--- config.mk ---
export PLATFORM = asap7
export DESIGN_NAME = switch_debounce_flat
export DESIGN_NICKNAME = d
export VERILOG_FILES = /design/src/rtl/sw_pkg.sv /design/src/rtl/switch_debounce_if.sv /design/src/rtl/sync_2ff.sv /design/src/rtl/switch_debounce.sv /design/src/flat_wrapper.sv
export SDC_FILE = /design/constraint.sdc
export NUM_CORES = 1
export LEC_CHECK = 0
export BUFFER_PORTS_ARGS = -buffer_cell BUFx2_ASAP7_75t_R
export CAP_MARGIN = 40
export CORE_ASPECT_RATIO = 1.5
export CORE_MARGIN = 1
export CORE_UTILIZATION = 50
export CORNER = WC
export DETAILED_ROUTE_END_ITERATION = 6
export PLACE_DENSITY = 0.78
export REMOVE_ABC_BUFFERS = 1
export SLEW_MARGIN = 20
export SYNTH_ARGS = -nofsm -noshare
export SYNTH_HDL_FRONTEND = slang
export SYNTH_SLANG_ARGS = --single-unit
--- constraint.sdc ---
# times in ps, capacitances in fF
create_clock -name clk -period 1530 [get_ports clk]
set_clock_uncertainty 10 [all_clocks]
set_input_delay 0 -clock clk [delete_from_list [all_inputs] [get_ports clk]]
set_output_delay 0 -clock clk [all_outputs]
set_load 2 [all_outputs]
--- src/rtl/sw_pkg.sv ---
// Shared constants for the board switch/button conditioning path.
package sw_pkg;
  localparam int SW_WIDTH               = 16;
  localparam int DEBOUNCE_CYCLES_100MHZ = 1000000;
  // Short window so simulations settle in a handful of cycles.
  localparam int DEBOUNCE_CYCLES_SIM    = 4;
endpackage

--- src/rtl/switch_debounce_if.sv ---
// Debounced switch bundle between the raw pins, the debouncer and the display stage.
interface switch_debounce_if #(parameter int WIDTH = 16);
  logic [WIDTH-1:0] switches;
  logic [WIDTH-1:0] sw_db;
  logic             sw_valid;
  logic             sw_changed;
  logic [WIDTH-1:0] sw_rise;
  logic [WIDTH-1:0] sw_fall;

  modport master (output switches,
                  input  sw_db, sw_valid, sw_changed, sw_rise, sw_fall);
  modport slave  (input  switches,
                  output sw_db, sw_valid, sw_changed, sw_rise, sw_fall);
endinterface

--- src/rtl/sync_2ff.sv ---
// Plain two-flop synchroniser, no logic between the stages; reused for buttons.
module sync_2ff #(
  parameter int WIDTH = 1
) (
  input  logic             clk,
  input  logic             rst,
  input  logic [WIDTH-1:0] d_i,
  output logic [WIDTH-1:0] q_o
);
  logic [WIDTH-1:0] sync1_q, sync2_q;

  always_ff @(posedge clk) begin
    if (rst) begin
      sync1_q <= '0;
      sync2_q <= '0;
    end else begin
      sync1_q <= d_i;
      sync2_q <= sync1_q;
    end
  end

  assign q_o = sync2_q;
endmodule

--- src/rtl/switch_debounce.sv ---
// Vector debouncer: a value is accepted once the synchronised pins hold still for
// STABLE_CYCLES cycles; acceptance of a new value emits change/rise/fall pulses.
module switch_debounce
  import sw_pkg::*;
#(
  parameter int WIDTH         = SW_WIDTH,
  parameter int STABLE_CYCLES = DEBOUNCE_CYCLES_100MHZ
) (
  input  logic             clk,
  input  logic             rst,
  switch_debounce_if.slave bus
);
  localparam int            CW      = $clog2(STABLE_CYCLES);
  localparam logic [CW-1:0] CNT_MAX = CW'(STABLE_CYCLES - 1);

  logic [WIDTH-1:0] sync2;
  logic [WIDTH-1:0] cand_q, cand_d;
  logic [CW-1:0]    cnt_q, cnt_d;
  logic [WIDTH-1:0] db_q, db_d;
  logic             valid_q, valid_d;
  logic             chg_q, chg_d;
  logic [WIDTH-1:0] rise_q, rise_d;
  logic [WIDTH-1:0] fall_q, fall_d;

  sync_2ff #(.WIDTH(WIDTH)) u_sync (
    .clk (clk),
    .rst (rst),
    .d_i (bus.switches),
    .q_o (sync2)
  );

  // Any bit moving restarts the window for the whole vector; the counter
  // saturates so a held value is re-evaluated every cycle without re-pulsing.
  always_comb begin
    cand_d  = cand_q;
    cnt_d   = cnt_q;
    db_d    = db_q;
    valid_d = valid_q;
    chg_d   = 1'b0;
    rise_d  = '0;
    fall_d  = '0;
    if (sync2 != cand_q) begin
      cand_d = sync2;
      cnt_d  = '0;
    end else if (cnt_q < CNT_MAX) begin
      cnt_d = cnt_q + CW'(1);
    end else begin
      valid_d = 1'b1;
      if (cand_q != db_q) begin
        db_d   = cand_q;
        chg_d  = 1'b1;
        rise_d = cand_q & ~db_q;
        fall_d = ~cand_q & db_q;
      end
    end
  end

  always_ff @(posedge clk) begin
    if (rst) begin
      cand_q  <= '0;
      cnt_q   <= '0;
      db_q    <= '0;
      valid_q <= 1'b0;
      chg_q   <= 1'b0;
      rise_q  <= '0;
      fall_q  <= '0;
    end else begin
      cand_q  <= cand_d;
      cnt_q   <= cnt_d;
      db_q    <= db_d;
      valid_q <= valid_d;
      chg_q   <= chg_d;
      rise_q  <= rise_d;
      fall_q  <= fall_d;
    end
  end

  assign bus.sw_db      = db_q;
  assign bus.sw_valid   = valid_q;
  assign bus.sw_changed = chg_q;
  assign bus.sw_rise    = rise_q;
  assign bus.sw_fall    = fall_q;
endmodule

--- src/flat_wrapper.sv ---
// flat-port wrapper written by rule: the top's interface ports become plain ports
module switch_debounce_flat import sw_pkg::*;
#(
  parameter int WIDTH         = SW_WIDTH,
  parameter int STABLE_CYCLES = DEBOUNCE_CYCLES_100MHZ
)
  (clk, rst, bus_switches, bus_sw_db, bus_sw_valid, bus_sw_changed, bus_sw_rise, bus_sw_fall);
  switch_debounce_if #(.WIDTH(WIDTH)) bus_i ();
  input  logic clk;
  input  logic rst;
  input wire logic [$bits(bus_i.switches)-1:0] bus_switches;
  output wire logic [$bits(bus_i.sw_db)-1:0] bus_sw_db;
  output wire logic [$bits(bus_i.sw_valid)-1:0] bus_sw_valid;
  output wire logic [$bits(bus_i.sw_changed)-1:0] bus_sw_changed;
  output wire logic [$bits(bus_i.sw_rise)-1:0] bus_sw_rise;
  output wire logic [$bits(bus_i.sw_fall)-1:0] bus_sw_fall;
  assign bus_i.switches = bus_switches;
  assign bus_sw_db = bus_i.sw_db;
  assign bus_sw_valid = bus_i.sw_valid;
  assign bus_sw_changed = bus_i.sw_changed;
  assign bus_sw_rise = bus_i.sw_rise;
  assign bus_sw_fall = bus_i.sw_fall;
  switch_debounce #(.WIDTH(WIDTH), .STABLE_CYCLES(STABLE_CYCLES)) u_core (.clk(clk), .rst(rst), .bus(bus_i));
endmodule
# Word-level counts from Yosys, hierarchy flattened
# Index checks and enable logic that the tools add are counted.
# totals
reg_bits	118
inputBits	18
# classes
addsub	1
magnitude_cmp	1
eq_ne	2
n_mux	1
n_bitwise	7
n_reduce_logical	5
# op_table
cell	n
16-bit bitwise AND	2
16-bit != test	2
16-bit inverter	2
20-bit by 1-bit adder with 20-bit output, second input constant	1
20-bit less-than comparator, second input constant	1
4-bit OR reduction	1
1-bit inverter	3
3-bit AND reduction	1
3-bit OR reduction	1
2-bit AND reduction	1
2-bit OR reduction	1
1-bit 2-to-1 mux	1

# Longest topological paths before layout
# Gate-level depths: netlist of run 1.
# depth
depth_word	3
depth_mapped	9
ltp_nobuf	6

# By module
# A second synthesis of run 1 with hierarchy kept.
# hier_totals
hier_cells	474
area_unflattened_um2	70.480
# modules_own_cells
mod	n_inst	cells_per_inst	area_per_inst_um2	seq_area_each_um2
switch_debounce	1	390	56.250	25.078
sync_2ff	1	84	14.230	9.331

# Worst setup path before layout of run 1
# Ideal clock, no wire load.
# synth_timing
path_kind	reg-to-reg
start	register u_core.cnt_q[13]
end	register u_core.cnt_q[5]
setup_ps	27.6
arrival_ps	473.8
t_required_ps	1492.4
setup_slack_ps	1018.7
stages_incl_launch_ff	9
path_cell_list	DFFHQNx1 > AND5x2 > AO221x1 > OAI21x1 > BUFx3 > OR5x2 > OAI21x1 > OA211x2 > BUFx2
# synth_between
elab_chain_len	1
# synth_lines
element	line	source
from (decl)	switch_debounce.sv:18	logic [CW-1:0] cnt_q, cnt_d;
from (signal assigned)	switch_debounce.sv:69	cnt_q <= cnt_d;
20-bit less-than comparator	switch_debounce.sv:45	end else if (cnt_q < CNT_MAX) begin
# No other way between the ends.
# A chain may end at the register's enable or synchronous reset.

# Worst setup path after layout of run 1
# layout_timing
start	register u_core.cnt_q[16]
end	register u_core.rise_q[7] (netlist: u_core.bus.sw_rise[7])
# layout_between
elab_chain_len	2
# layout_lines
element	line	source
20-bit less-than comparator	switch_debounce.sv:45	
4-bit OR reduction (no source line)	n/a	
to (signal assigned)	switch_debounce.sv:73	rise_q <= rise_d;
to (decl)	switch_debounce.sv:22	logic [WIDTH-1:0] rise_q, rise_d;
# No other way between the ends.

==> summary.txt, run 1 <==
Timing
  • Final Critical Period: 729 ps
  • Slew Limit Headroom: about a third
  • Final Max Tran Viols: 0
  • RSZ-0062 raised after global routing: false
  • Final worst slack: around 800 ps
  • Max Fclk: around 1400 MHz
  • Setup Viol. Count Final: 0
  • Fin. Hold Viols: 0
  • Min Hold Slack: 2.90 ps
  • Setup TNS: 0 ps
  • Tcrit/Tclk final: between 40% and 50%
  • Worst-margin pin slew: approximately 210 ps

Synthesis
  • Count leader, synth: DFFHQNx1
  • Xor-xnor portion of the synthesized cell area: around 5.5%
  • Largest family of logic cells by synthesized area: simple AND/OR/NAND/NOR gates
  • Cell Area, Synth: between 60 and 70 um2
  • Flops & latches, synth: 118
  • Largest cells by area after synthesis: DFFHQNx1 51%, NOR2x1 6.7%, OA221x2 5.6%
  • Adder-cell share of the synthesized area: 0%
  • Top_reg_cell synth: DFFHQNx1
  • Yosys warnings: 1
  • Yosys top cell area share: 51.5%
  • Syn_area_per_cell: around 0.15 um2
  • Post-Synthesis Cells: roughly 450
  • FFs w/ async S/R, synth: 0%
  • Sequential share of the synthesized area: between 50% and 60%
  • Yosys cell types: 34
  • Simple-Gate Fraction of Synth Area: 22.0%
  • Area leader, netlist: DFFHQNx1
  • Post-synthesis compound-gate area fraction: between 10% and 20%
  • Synth top cells by count: 118 x DFFHQNx1, 69 x INVx1, 51 x NOR2x1, 25 x NAND2x1, 20 x XNOR2x2

Clocking
  • Cts bufs inserted: 17
  • CTS resizes: 0
  • H-tree Lvls: 4
  • CTS Buffer Depth: 2
  • Reg clk slew, reported paths: about 21 ps
  • CTS root buf: BUFx4
  • CTS tree: done
  • Post CTS Setup Buffer Count: 0
  • Skew-Pair Late Insertion Delay: about 120 ps
  • Clk sinks: between 100 and 150

Setup path
  • Critical path fanouts, max: 21
  • Worst-path cell chain: OR4x1, OR5x1, OAI21x1, NAND3x2, AOI21x1, BUFx2, AND4x2
  • CP max stage delay: about 110 ps
  • CP arrival: 815 ps
  • Reg2reg setup slack: about 800 ps
  • Bufs and invs on worst path: 1
  • Top delay family on crit path: simple AND/OR/NAND/NOR gates
  • Setup CP Type: register to register
  • Critical path required time: 1617 ps
  • Slowest CP cell: BUFx2
  • Critical path launch point type: register
  • CP Capture Type: register

Drt
  • DRC viols: 0
  • DRT antenna net count: 0
  • Routed WL: approximately 1.1 mm
  • Drt wl/cell: about 1.6 um
  • DRT iter0 DRCs: 85
  • Detailed Routing Iterations Pass 1: 4
  • Via count: 4172
  • Vias per cell: about 5.9

Layout
  • Layout Nets: 607
  • Area Growth Syn to Fin: 26.1%
  • Filler cell count in the final layout: about 620
  • Diode count: 0
  • Share of layout cells above drive strength 1: between 40% and 50%

Hold path
  • Hold crit path type: input pin to register

Power and ir drop
  • Peak supply drop: ~0.74 mV
  • Pwr Density: roughly 2000 nW/um2
  • P_leak: roughly 1100 nW

Global route
  • Vias in the first global route: 4145
  • Tot GR Track Use: slightly below 8%
  • Largest net degree at the start of global routing: 31
  • Global-route wire length before repair: between 1.5 and 2 mm
  • Global route overflow: 0

Die
  • Core area: between 100 and 150 um2
  • Die width: 11.4 um
  • Row Count: 52
  • Die H: 16.2 um
  • Initial Util: around half
  • I/O pins: 68
  • Die area: roughly 180 um2

Status
  • Outcome: finished clean

Placed design
  • Place WS: a little over 800 ps
  • IO Port Bufs: 67
  • DPL Wire Length: 773 um
  • GPL Wtd Cong: about 0.56

Flow run
  • Max_cap viols: 0
[power by group]
| group | leakage (nW) | switching [W] | internal (W) |
|---|---|---|---|
| Sequential | 306 | 0.000000893 | 0.0000731 |
| Clock | 116 | 0.0000281 | 0.0000584 |
| Combinational | 647 | 0.00000472 | 0.00000574 |
[cells in the final DEF, fill, tap and decap left out, drive strengths merged, types with 9 or more instances in the layout]
| cell | Yosys | layout |
|---|---|---|
| INV | 69 | 72 |
| OR3 | 9 | 9 |
| NOR2 | 51 | 51 |
| BUF | 25 | 175 |
| NAND2 | 25 | 25 |
| AND4 | 20 | 20 |
| DFFHQN | 118 | 118 |
| OAI21 | 13 | 13 |
| AO21 | 16 | 16 |
| OA221 | 16 | 16 |
| XNOR2 | 20 | 20 |
| AND2 | 19 | 19 |
| AND3 | 9 | 9 |
[per-layer routing]
layer | global-route usage, % | wire (um) | share of wire (%) | vias to the layer above
M7 | 0 | 0 | 0 | -
M5 | 2.81 | 38 | 3.4 | 0
M6 | 0 | 0 | 0 | 0
M4 | 3.19 | 87 | 7.7 | 44
M2 | 15.1 | 397 | 35 | 2197
M3 | 17.0 | 606 | 54 | 188
M1 | - | - | - | 1743
[metrics by stage]
step	util, %	instance area, um2	total power, W	instances
final	63.9	84.3	0.000172	706
after global placement	55.3	73.0	0.0000849	598
after CTS	63.7	84.0	0.000172	702
after global routing	63.9	84.3	0.000175	706
after floorplan	-	64.8	0.0000829	424
after detailed placement	55.3	73.0	0.0000850	598
[kinds of logic after synthesis]
group / count (synthesis)
buf+inv: 94
simple gates: 152
compound gates: 62
flops: 118
xor+xnor: 23
[worst register-to-register path, stage delays in order, from the launching register on]
cell and delay, ps:
DFFHQNx1 99, OR4x1 73, OR5x1 79, OAI21x1 80, NAND3x2 80, AOI21x1 100
BUFx2 110, AND4x2 73
[registers in the layout, summed over array words and instances (netlist names)]
register	cells
u_core.bus.sw_changed	1
u_core.bus.sw_db	16
u_core.bus.sw_fall	16
u_core.bus.sw_rise	16
u_core.bus.sw_valid	1
u_core.cand_q	16
u_core.cnt_q	20
u_core.u_sync.q_o	16
u_core.u_sync.sync1_q	16
[path summary, 6_finish.rpt]
kind / startpoint / end / depth (start not counted)
min reg2reg: u_core.u_sync.sync1_q[10] / u_core.u_sync.q_o[10] / 1
max: u_core.cnt_q[16] / u_core.bus.sw_rise[7] / 7
min: bus_switches[6] / u_core.u_sync.sync1_q[6] / 6
max reg2reg: u_core.cnt_q[16] / u_core.bus.sw_rise[7] / 7
[what timing repair did]
| action | CTS | global route |
|---|---|---|
| hold buffers | 72 | 4 |
| setup endpoints to repair | 0 | 0 |
| endpoints found under the hold margin | 28 | 4 |
[final cells by class]
cell class	count	area [um2]	area share (%)
flip-flops and latches	118	34.4	40.8
multi-input cells	237	27.4	32.5
repair buffers	146	10.6	12.6
clock buffers	29	5.54	6.57
inverters	69	3.03	3.60
well taps	104	3.03	3.60
clock inverters	3	0.219	0.259
(Power assumes the default switching activity.)
==> run 2, diff against run 1 <==
Clock period 1530 ps to 730 ps, I/O delays scaled along.
==> summary.txt, run 2 (synthesized netlist as in run 1, its figures left out) <==
Setup path
  • Worst reg2reg endpoint: u_core.bus.sw_rise[13]
  • Reg2reg path depth: 7
  • RR Startpoint: u_core.cnt_q[16]
  • Critical path fanouts, max: 17
  • Worst Setup EP: u_core.bus.sw_rise[13]
  • CP arrival: approximately 680 ps
  • Critical path launch point type: register
  • Critical Path Start: u_core.cnt_q[16]
  • Reg2reg setup slack: between 100 and 150 ps
  • Setup CP Type: register to register
  • Critical path required time: 818 ps
  • CP Capture Type: register

Global route
  • Global route overflow: 0
  • Vias in the first global route: 4251
  • Largest net degree at the start of global routing: 32
  • Tot GR Track Use: 8.45%
  • Global-route wire length before repair: slightly below 2 mm

Drt
  • Via count: between 4000 and 5000
  • DRT antenna net count: 0
  • Routed WL: roughly 1.2 mm
  • DRC viols: 0
  • Detailed Routing Iterations Pass 1: 4
  • DRT iter0 DRCs: 91
  • Drt wl/cell: roughly 1.7 um
  • Vias per cell: a little under 6

Placed design
  • DPL Wire Length: 846 um
  • GPL Wtd Cong: 0.537
  • IO Port Bufs: 67
  • DP Cell Count: between 600 and 700

Clocking
  • Post CTS Setup Buffer Count: 0
  • Skew-Pair Late Insertion Delay: about 120 ps
  • CTS root buf: BUFx4
  • Cts bufs inserted: 17
  • Reg clk slew, reported paths: roughly 22 ps
  • Clk sinks: between 100 and 150
  • CTS tree: done
  • H-tree Lvls: 4
  • CTS Buffer Depth: 2

Layout
  • Most flops, register: u_core.cnt_q
  • Max reg flops: 20
  • Diode count: 0
  • Layout Nets: around 620
  • Area Growth Syn to Fin: 28.9%
  • Share of layout cells above drive strength 1: 44.7%
  • Most common cell after layout, fill and taps aside: BUFx2
  • Non-filler cells, final: about 720
  • Most frequent cells in the layout: 160 x BUFx2, 118 x DFFHQNx1, 68 x INVx1, 51 x NOR2x1, 25 x NAND2x1

Die
  • I/O pins: between 60 and 70
  • Die area: between 150 and 200 um2
  • Die H: ~16 um
  • Row Count: 52
  • Die width: approximately 11 um
  • Initial Util: between 50% and 60%
  • Core area: approximately 130 um2

Power and ir drop
  • P_leak: roughly 1100 nW
  • Peak supply drop: between 1.5 and 2 mV
  • Pwr Density: 4320 nW/um2

Timing
  • RSZ-0062 raised after global routing: false
  • Max Fclk: around 1700 MHz
  • Setup TNS: 0 ps
  • Setup Viol. Count Final: 0
  • Final Critical Period: between 500 and 600 ps
  • Slew Limit Headroom: a little under two fifths
  • Fin. Hold Viols: 0
  • Worst-margin pin slew: 202 ps
  • Tcrit/Tclk final: about four fifths
  • Final Max Tran Viols: 0

Flow run
  • Max_cap viols: 0

Status
  • Outcome: finished clean

Hold path
  • Hold crit path type: input pin to register
==> run 2: changes by cell type in the layout (fill, tap and decap cells not counted), sizes merged <==
cell	delta
BUF	+10
INV	+4
CKINVDC	+1
==> run 2: worst max-delay path, cell delays in order (launching register included) <==
cell and delay (ps):
DFFHQNx1 98, OR4x1 68, OR5x1 78, OAI21x1 81, NAND3x2 53, AOI21x1 34, BUFx2 79, AND4x2 65
==> run 2: through the flow <==
step	instance area [um2]	utilization, %	hold slack, ps	power, W	worst slack (ps)
3_3_place_gp	73.3	55.5	25.2	0.000177	150
5_1_grt	86.2	65.3	10.0	0.000380	123
3_5_place_dp	73.7	55.9	25.4	0.000178	145
2_1_floorplan	64.8	-	-18.7	0.000173	71.5
4_1_cts	86.1	65.3	0.0754	0.000373	140
6_report	86.2	65.3	10.7	0.000372	134
==> run 2: layout make-up <==
| cell class | instances | area [um2] |
|---|---|---|
| clock inverters | 8 | 1.04 |
| flip-flops and latches | 118 | 34.4 |
| repair buffers | 161 | 12.0 |
| inverters | 69 | 3.03 |
| multi-input cells | 237 | 27.4 |
| fillers | 579 | 45.7 |
| well taps | 104 | 3.03 |
| clock buffers | 24 | 5.28 |
==> run 2: worst min-delay path by stage <==
stage,end,from,slack [ps],cells past startpoint
finish,u_core.cand_q[12],rst,11,6
floorplan,u_core.bus.sw_valid,rst,-19,1
global route,u_core.cand_q[12],rst,10,6
CTS,u_core.u_sync.sync1_q[8],bus_switches[8],0.08,6
detailed placement,u_core.u_sync.sync1_q[13],bus_switches[13],25,2
global placement,u_core.u_sync.sync1_q[9],bus_switches[9],25,2
==> run 2: report_power, final <==
part | total (W) | internal (W) | switching (W)
logic | 0.0000241 | 0.0000130 | 0.0000104
clock network | 0.000193 | 0.000125 | 0.0000674
registers | 0.000155 | 0.000153 | 0.00000188
==> run 2: layer usage <==
layer / routed length, um / global-route usage [%]
M7: 0 / 0
M6: 0 / 0
M5: 48 / 3.47
M4: 99 / 3.38
M3: 672 / 18.9
M2: 415 / 15.2
==> run 2: timing repair <==
action                                 CTS  global route
gates resized for setup                  0             0
endpoints found under the hold margin   35             1
hold buffers                            84             1
==> run 3, diff against run 2 <==
Settings changed: ABC_AREA set to 1, PLACE_DENSITY 0.78 to 0.8.
Clock period 730 ps to 510 ps, I/O delays scaled along.
==> summary.txt, run 3 <==
Status
  • Outcome: finished clean

Synthesis
  • Flops & latches, synth: 118
  • Yosys top cell area share: roughly two fifths
  • Xor-xnor portion of the synthesized cell area: roughly 7.4%
  • Largest family of logic cells by synthesized area: simple AND/OR/NAND/NOR gates
  • Largest cells by area after synthesis: DFFHQNx1 42%, NOR2x1 8.9%, NAND2x1 8.6%
  • Synth top cells by count: 118 x DFFHQNx1, 84 x NOR2x1, 81 x NAND2x1, 57 x INVx1, 34 x NOR2x2
  • Area leader, netlist: DFFHQNx1
  • Yosys cell types: 28
  • Count leader, synth: DFFHQNx1
  • Simple-Gate Fraction of Synth Area: between 30% and 40%
  • Post-Synthesis Cells: between 500 and 600
  • Adder-cell share of the synthesized area: 0%
  • Syn_area_per_cell: about 0.14 um2
  • Cell Area, Synth: between 80 and 90 um2
  • Top_reg_cell synth: DFFHQNx1
  • FFs w/ async S/R, synth: 0%
  • Yosys warnings: 1
  • Post-synthesis compound-gate area fraction: 8.53%
  • Sequential share of the synthesized area: about two fifths

Die
  • Core area: around 160 um2
  • I/O pins: 68
  • Die area: around 220 um2
  • Die H: 17.7 um
  • Row Count: 57
  • Die width: about 12 um
  • Initial Util: ~50%

Setup path
  • Reg2reg setup slack: approximately 17 ps
  • Critical path launch point type: register
  • CP arrival: slightly below 600 ps
  • Setup CP Type: register to register
  • Critical path fanouts, max: 11
  • CP Capture Type: register
  • Critical path required time: roughly 600 ps

Drt
  • Drt wl/cell: roughly 1.5 um
  • DRT antenna net count: 0
  • Via count: 4938
  • Vias per cell: 5.64
  • Routed WL: ~1.3 mm
  • Detailed Routing Iterations Pass 1: 2
  • DRC viols: 0
  • DRT iter0 DRCs: between 80 and 90

Layout
  • Filler cell count in the final layout: 782
  • Layout Nets: 767
  • Final core utilization: between 60 and 70%
  • Area Growth Syn to Fin: 21.7%
  • Most common cell after layout, fill and taps aside: BUFx2
  • Most frequent cells in the layout: 147 x BUFx2, 118 x DFFHQNx1, 84 x NOR2x1, 81 x NAND2x1, 57 x INVx1
  • Most flops, register: u_core.cnt_q
  • Diode count: 0
  • Share of layout cells above drive strength 1: a little over two fifths
  • Max reg flops: 20

Placed design
  • DPL Wire Length: about 960 um
  • IO Port Bufs: 67
  • GPL Wtd Cong: roughly 0.53
  • Place WS: between 20 and 25 ps

Hold path
  • Hold crit path type: input pin to register

Global route
  • Largest net degree at the start of global routing: 29
  • Tot GR Track Use: between 7 and 8%
  • Global-route wire length before repair: between 2 and 2.5 mm
  • Global route overflow: 0
  • Vias in the first global route: between 5000 and 6000

Timing
  • Setup Viol. Count Final: 0
  • Tcrit/Tclk final: a little under 100%
  • Max Fclk: roughly 2000 MHz
  • Worst-margin pin slew: between 150 and 200 ps
  • Final Max Tran Viols: 0
  • RSZ-0062 raised after global routing: false
  • Final worst slack: between 15 and 20 ps
  • Fin. Hold Viols: 0
  • Final Critical Period: 493 ps
  • Slew Limit Headroom: between 40 and 50%

Power and ir drop
  • Peak supply drop: around 3.6 mV
  • P_leak: between 1000 and 1500 nW
  • Pwr Density: just over 5000 nW/um2

Clocking
  • Cts bufs inserted: 17
  • CTS tree: done
  • Reg clk slew, reported paths: 21 ps
  • Post CTS Setup Buffer Count: 0
  • CTS Buffer Depth: 2
  • H-tree Lvls: 4
  • Skew-Pair Late Insertion Delay: about 120 ps
  • Clk sinks: between 100 and 150
  • CTS root buf: BUFx4

Flow run
  • Max_cap viols: 0
-- run 3: cell types whose count changed after synthesis, moves of 18 or more --
| cell | change |
|---|---|
| NAND2x1 | +56 |
| NOR2x2 | +34 |
| NOR2x1 | +33 |
| AOI21x1 | +25 |
| NAND3x1 | +18 |
| XOR2x2 | +18 |
-- run 3: area by class of cell --
cell class                 count  area (um2)  area share (%)
multi-input combinational    371        41.1            40.9
inverter                      89        4.61            4.59
tap                          114        3.32            3.31
clock inverter                 4       0.292           0.290
clock buffer                  27        5.21            5.18
sequential                   118        34.4            34.3
timing repair buffer         152        11.5            11.5
-- run 3: power by group --
part           leakage [nW]  internal, W  switching, W
sequential              306     0.000219    0.00000367
clock                   111     0.000166     0.0000841
combinational           859    0.0000189     0.0000212
-- run 3: worst paths after layout --
| check | start | depth (start not counted) | end |
|---|---|---|---|
| worst max-delay path | u_core.cnt_q[0] | 9 | u_core.cnt_q[5] |
| worst min register to register | u_core.u_sync.sync1_q[7] | 1 | u_core.u_sync.q_o[7] |
| worst min-delay path | bus_switches[1] | 6 | u_core.u_sync.sync1_q[1] |
| worst max register to register | u_core.cnt_q[0] | 9 | u_core.cnt_q[5] |
-- run 3: layer usage --
layer | GRT usage (%) | wire length [um] | vias up | part of all wire, %
M1 | - | - | 2099 | -
M2 | 13.8 | 424 | 2629 | 33
M3 | 17.6 | 753 | 156 | 58
M4 | 2.29 | 74 | 54 | 5.7
M5 | 2.92 | 49 | 0 | 3.8
M6 | 0 | 0 | 0 | 0
M7 | 0 | 0 | - | 0
-- run 3: critical path, cell delays in order, from the launching register on --
cell      delay (ps)
DFFHQNx1         100
NOR2x2            41
NAND2x2           35
NOR2x2            35
NAND2x2           28
NOR2x1            20
NOR2x1            41
BUFx3             62
AND3x1            57
OA21x2            37
-- run 3: cells by family (layout without fill, tap and decap cells) --
family          count (synthesis)  in the layout
xor+xnor                       38             38
compound gates                 62             62
buf+inv                       108            272
simple gates                  271            271
flops                         118            118
-- run 3: repair_timing --
action / 4_1_cts / 5_1_grt
hold buffers: 67 / 1
hold endpoints to repair: 36 / 4
setup endpoints to repair: 0 / 0
resized for setup: 0 / 0
-- run 3: stage by stage --
step | power, W | setup TNS [ps] | hold slack, ps | cells | area, um2
6_report | 0.000515 | 0 | 4.12 | 875 | 100
5_1_grt | 0.000526 | 0 | 1.28 | 875 | 100
4_1_cts | 0.000516 | 0 | 1.84 | 872 | 100
3_5_place_dp | 0.000263 | 0 | 27.0 | 774 | 89.6
3_3_place_gp | 0.000263 | 0 | 26.7 | 774 | 89.6
2_1_floorplan | 0.000255 | -5523 | -18.7 | 578 | 80.1
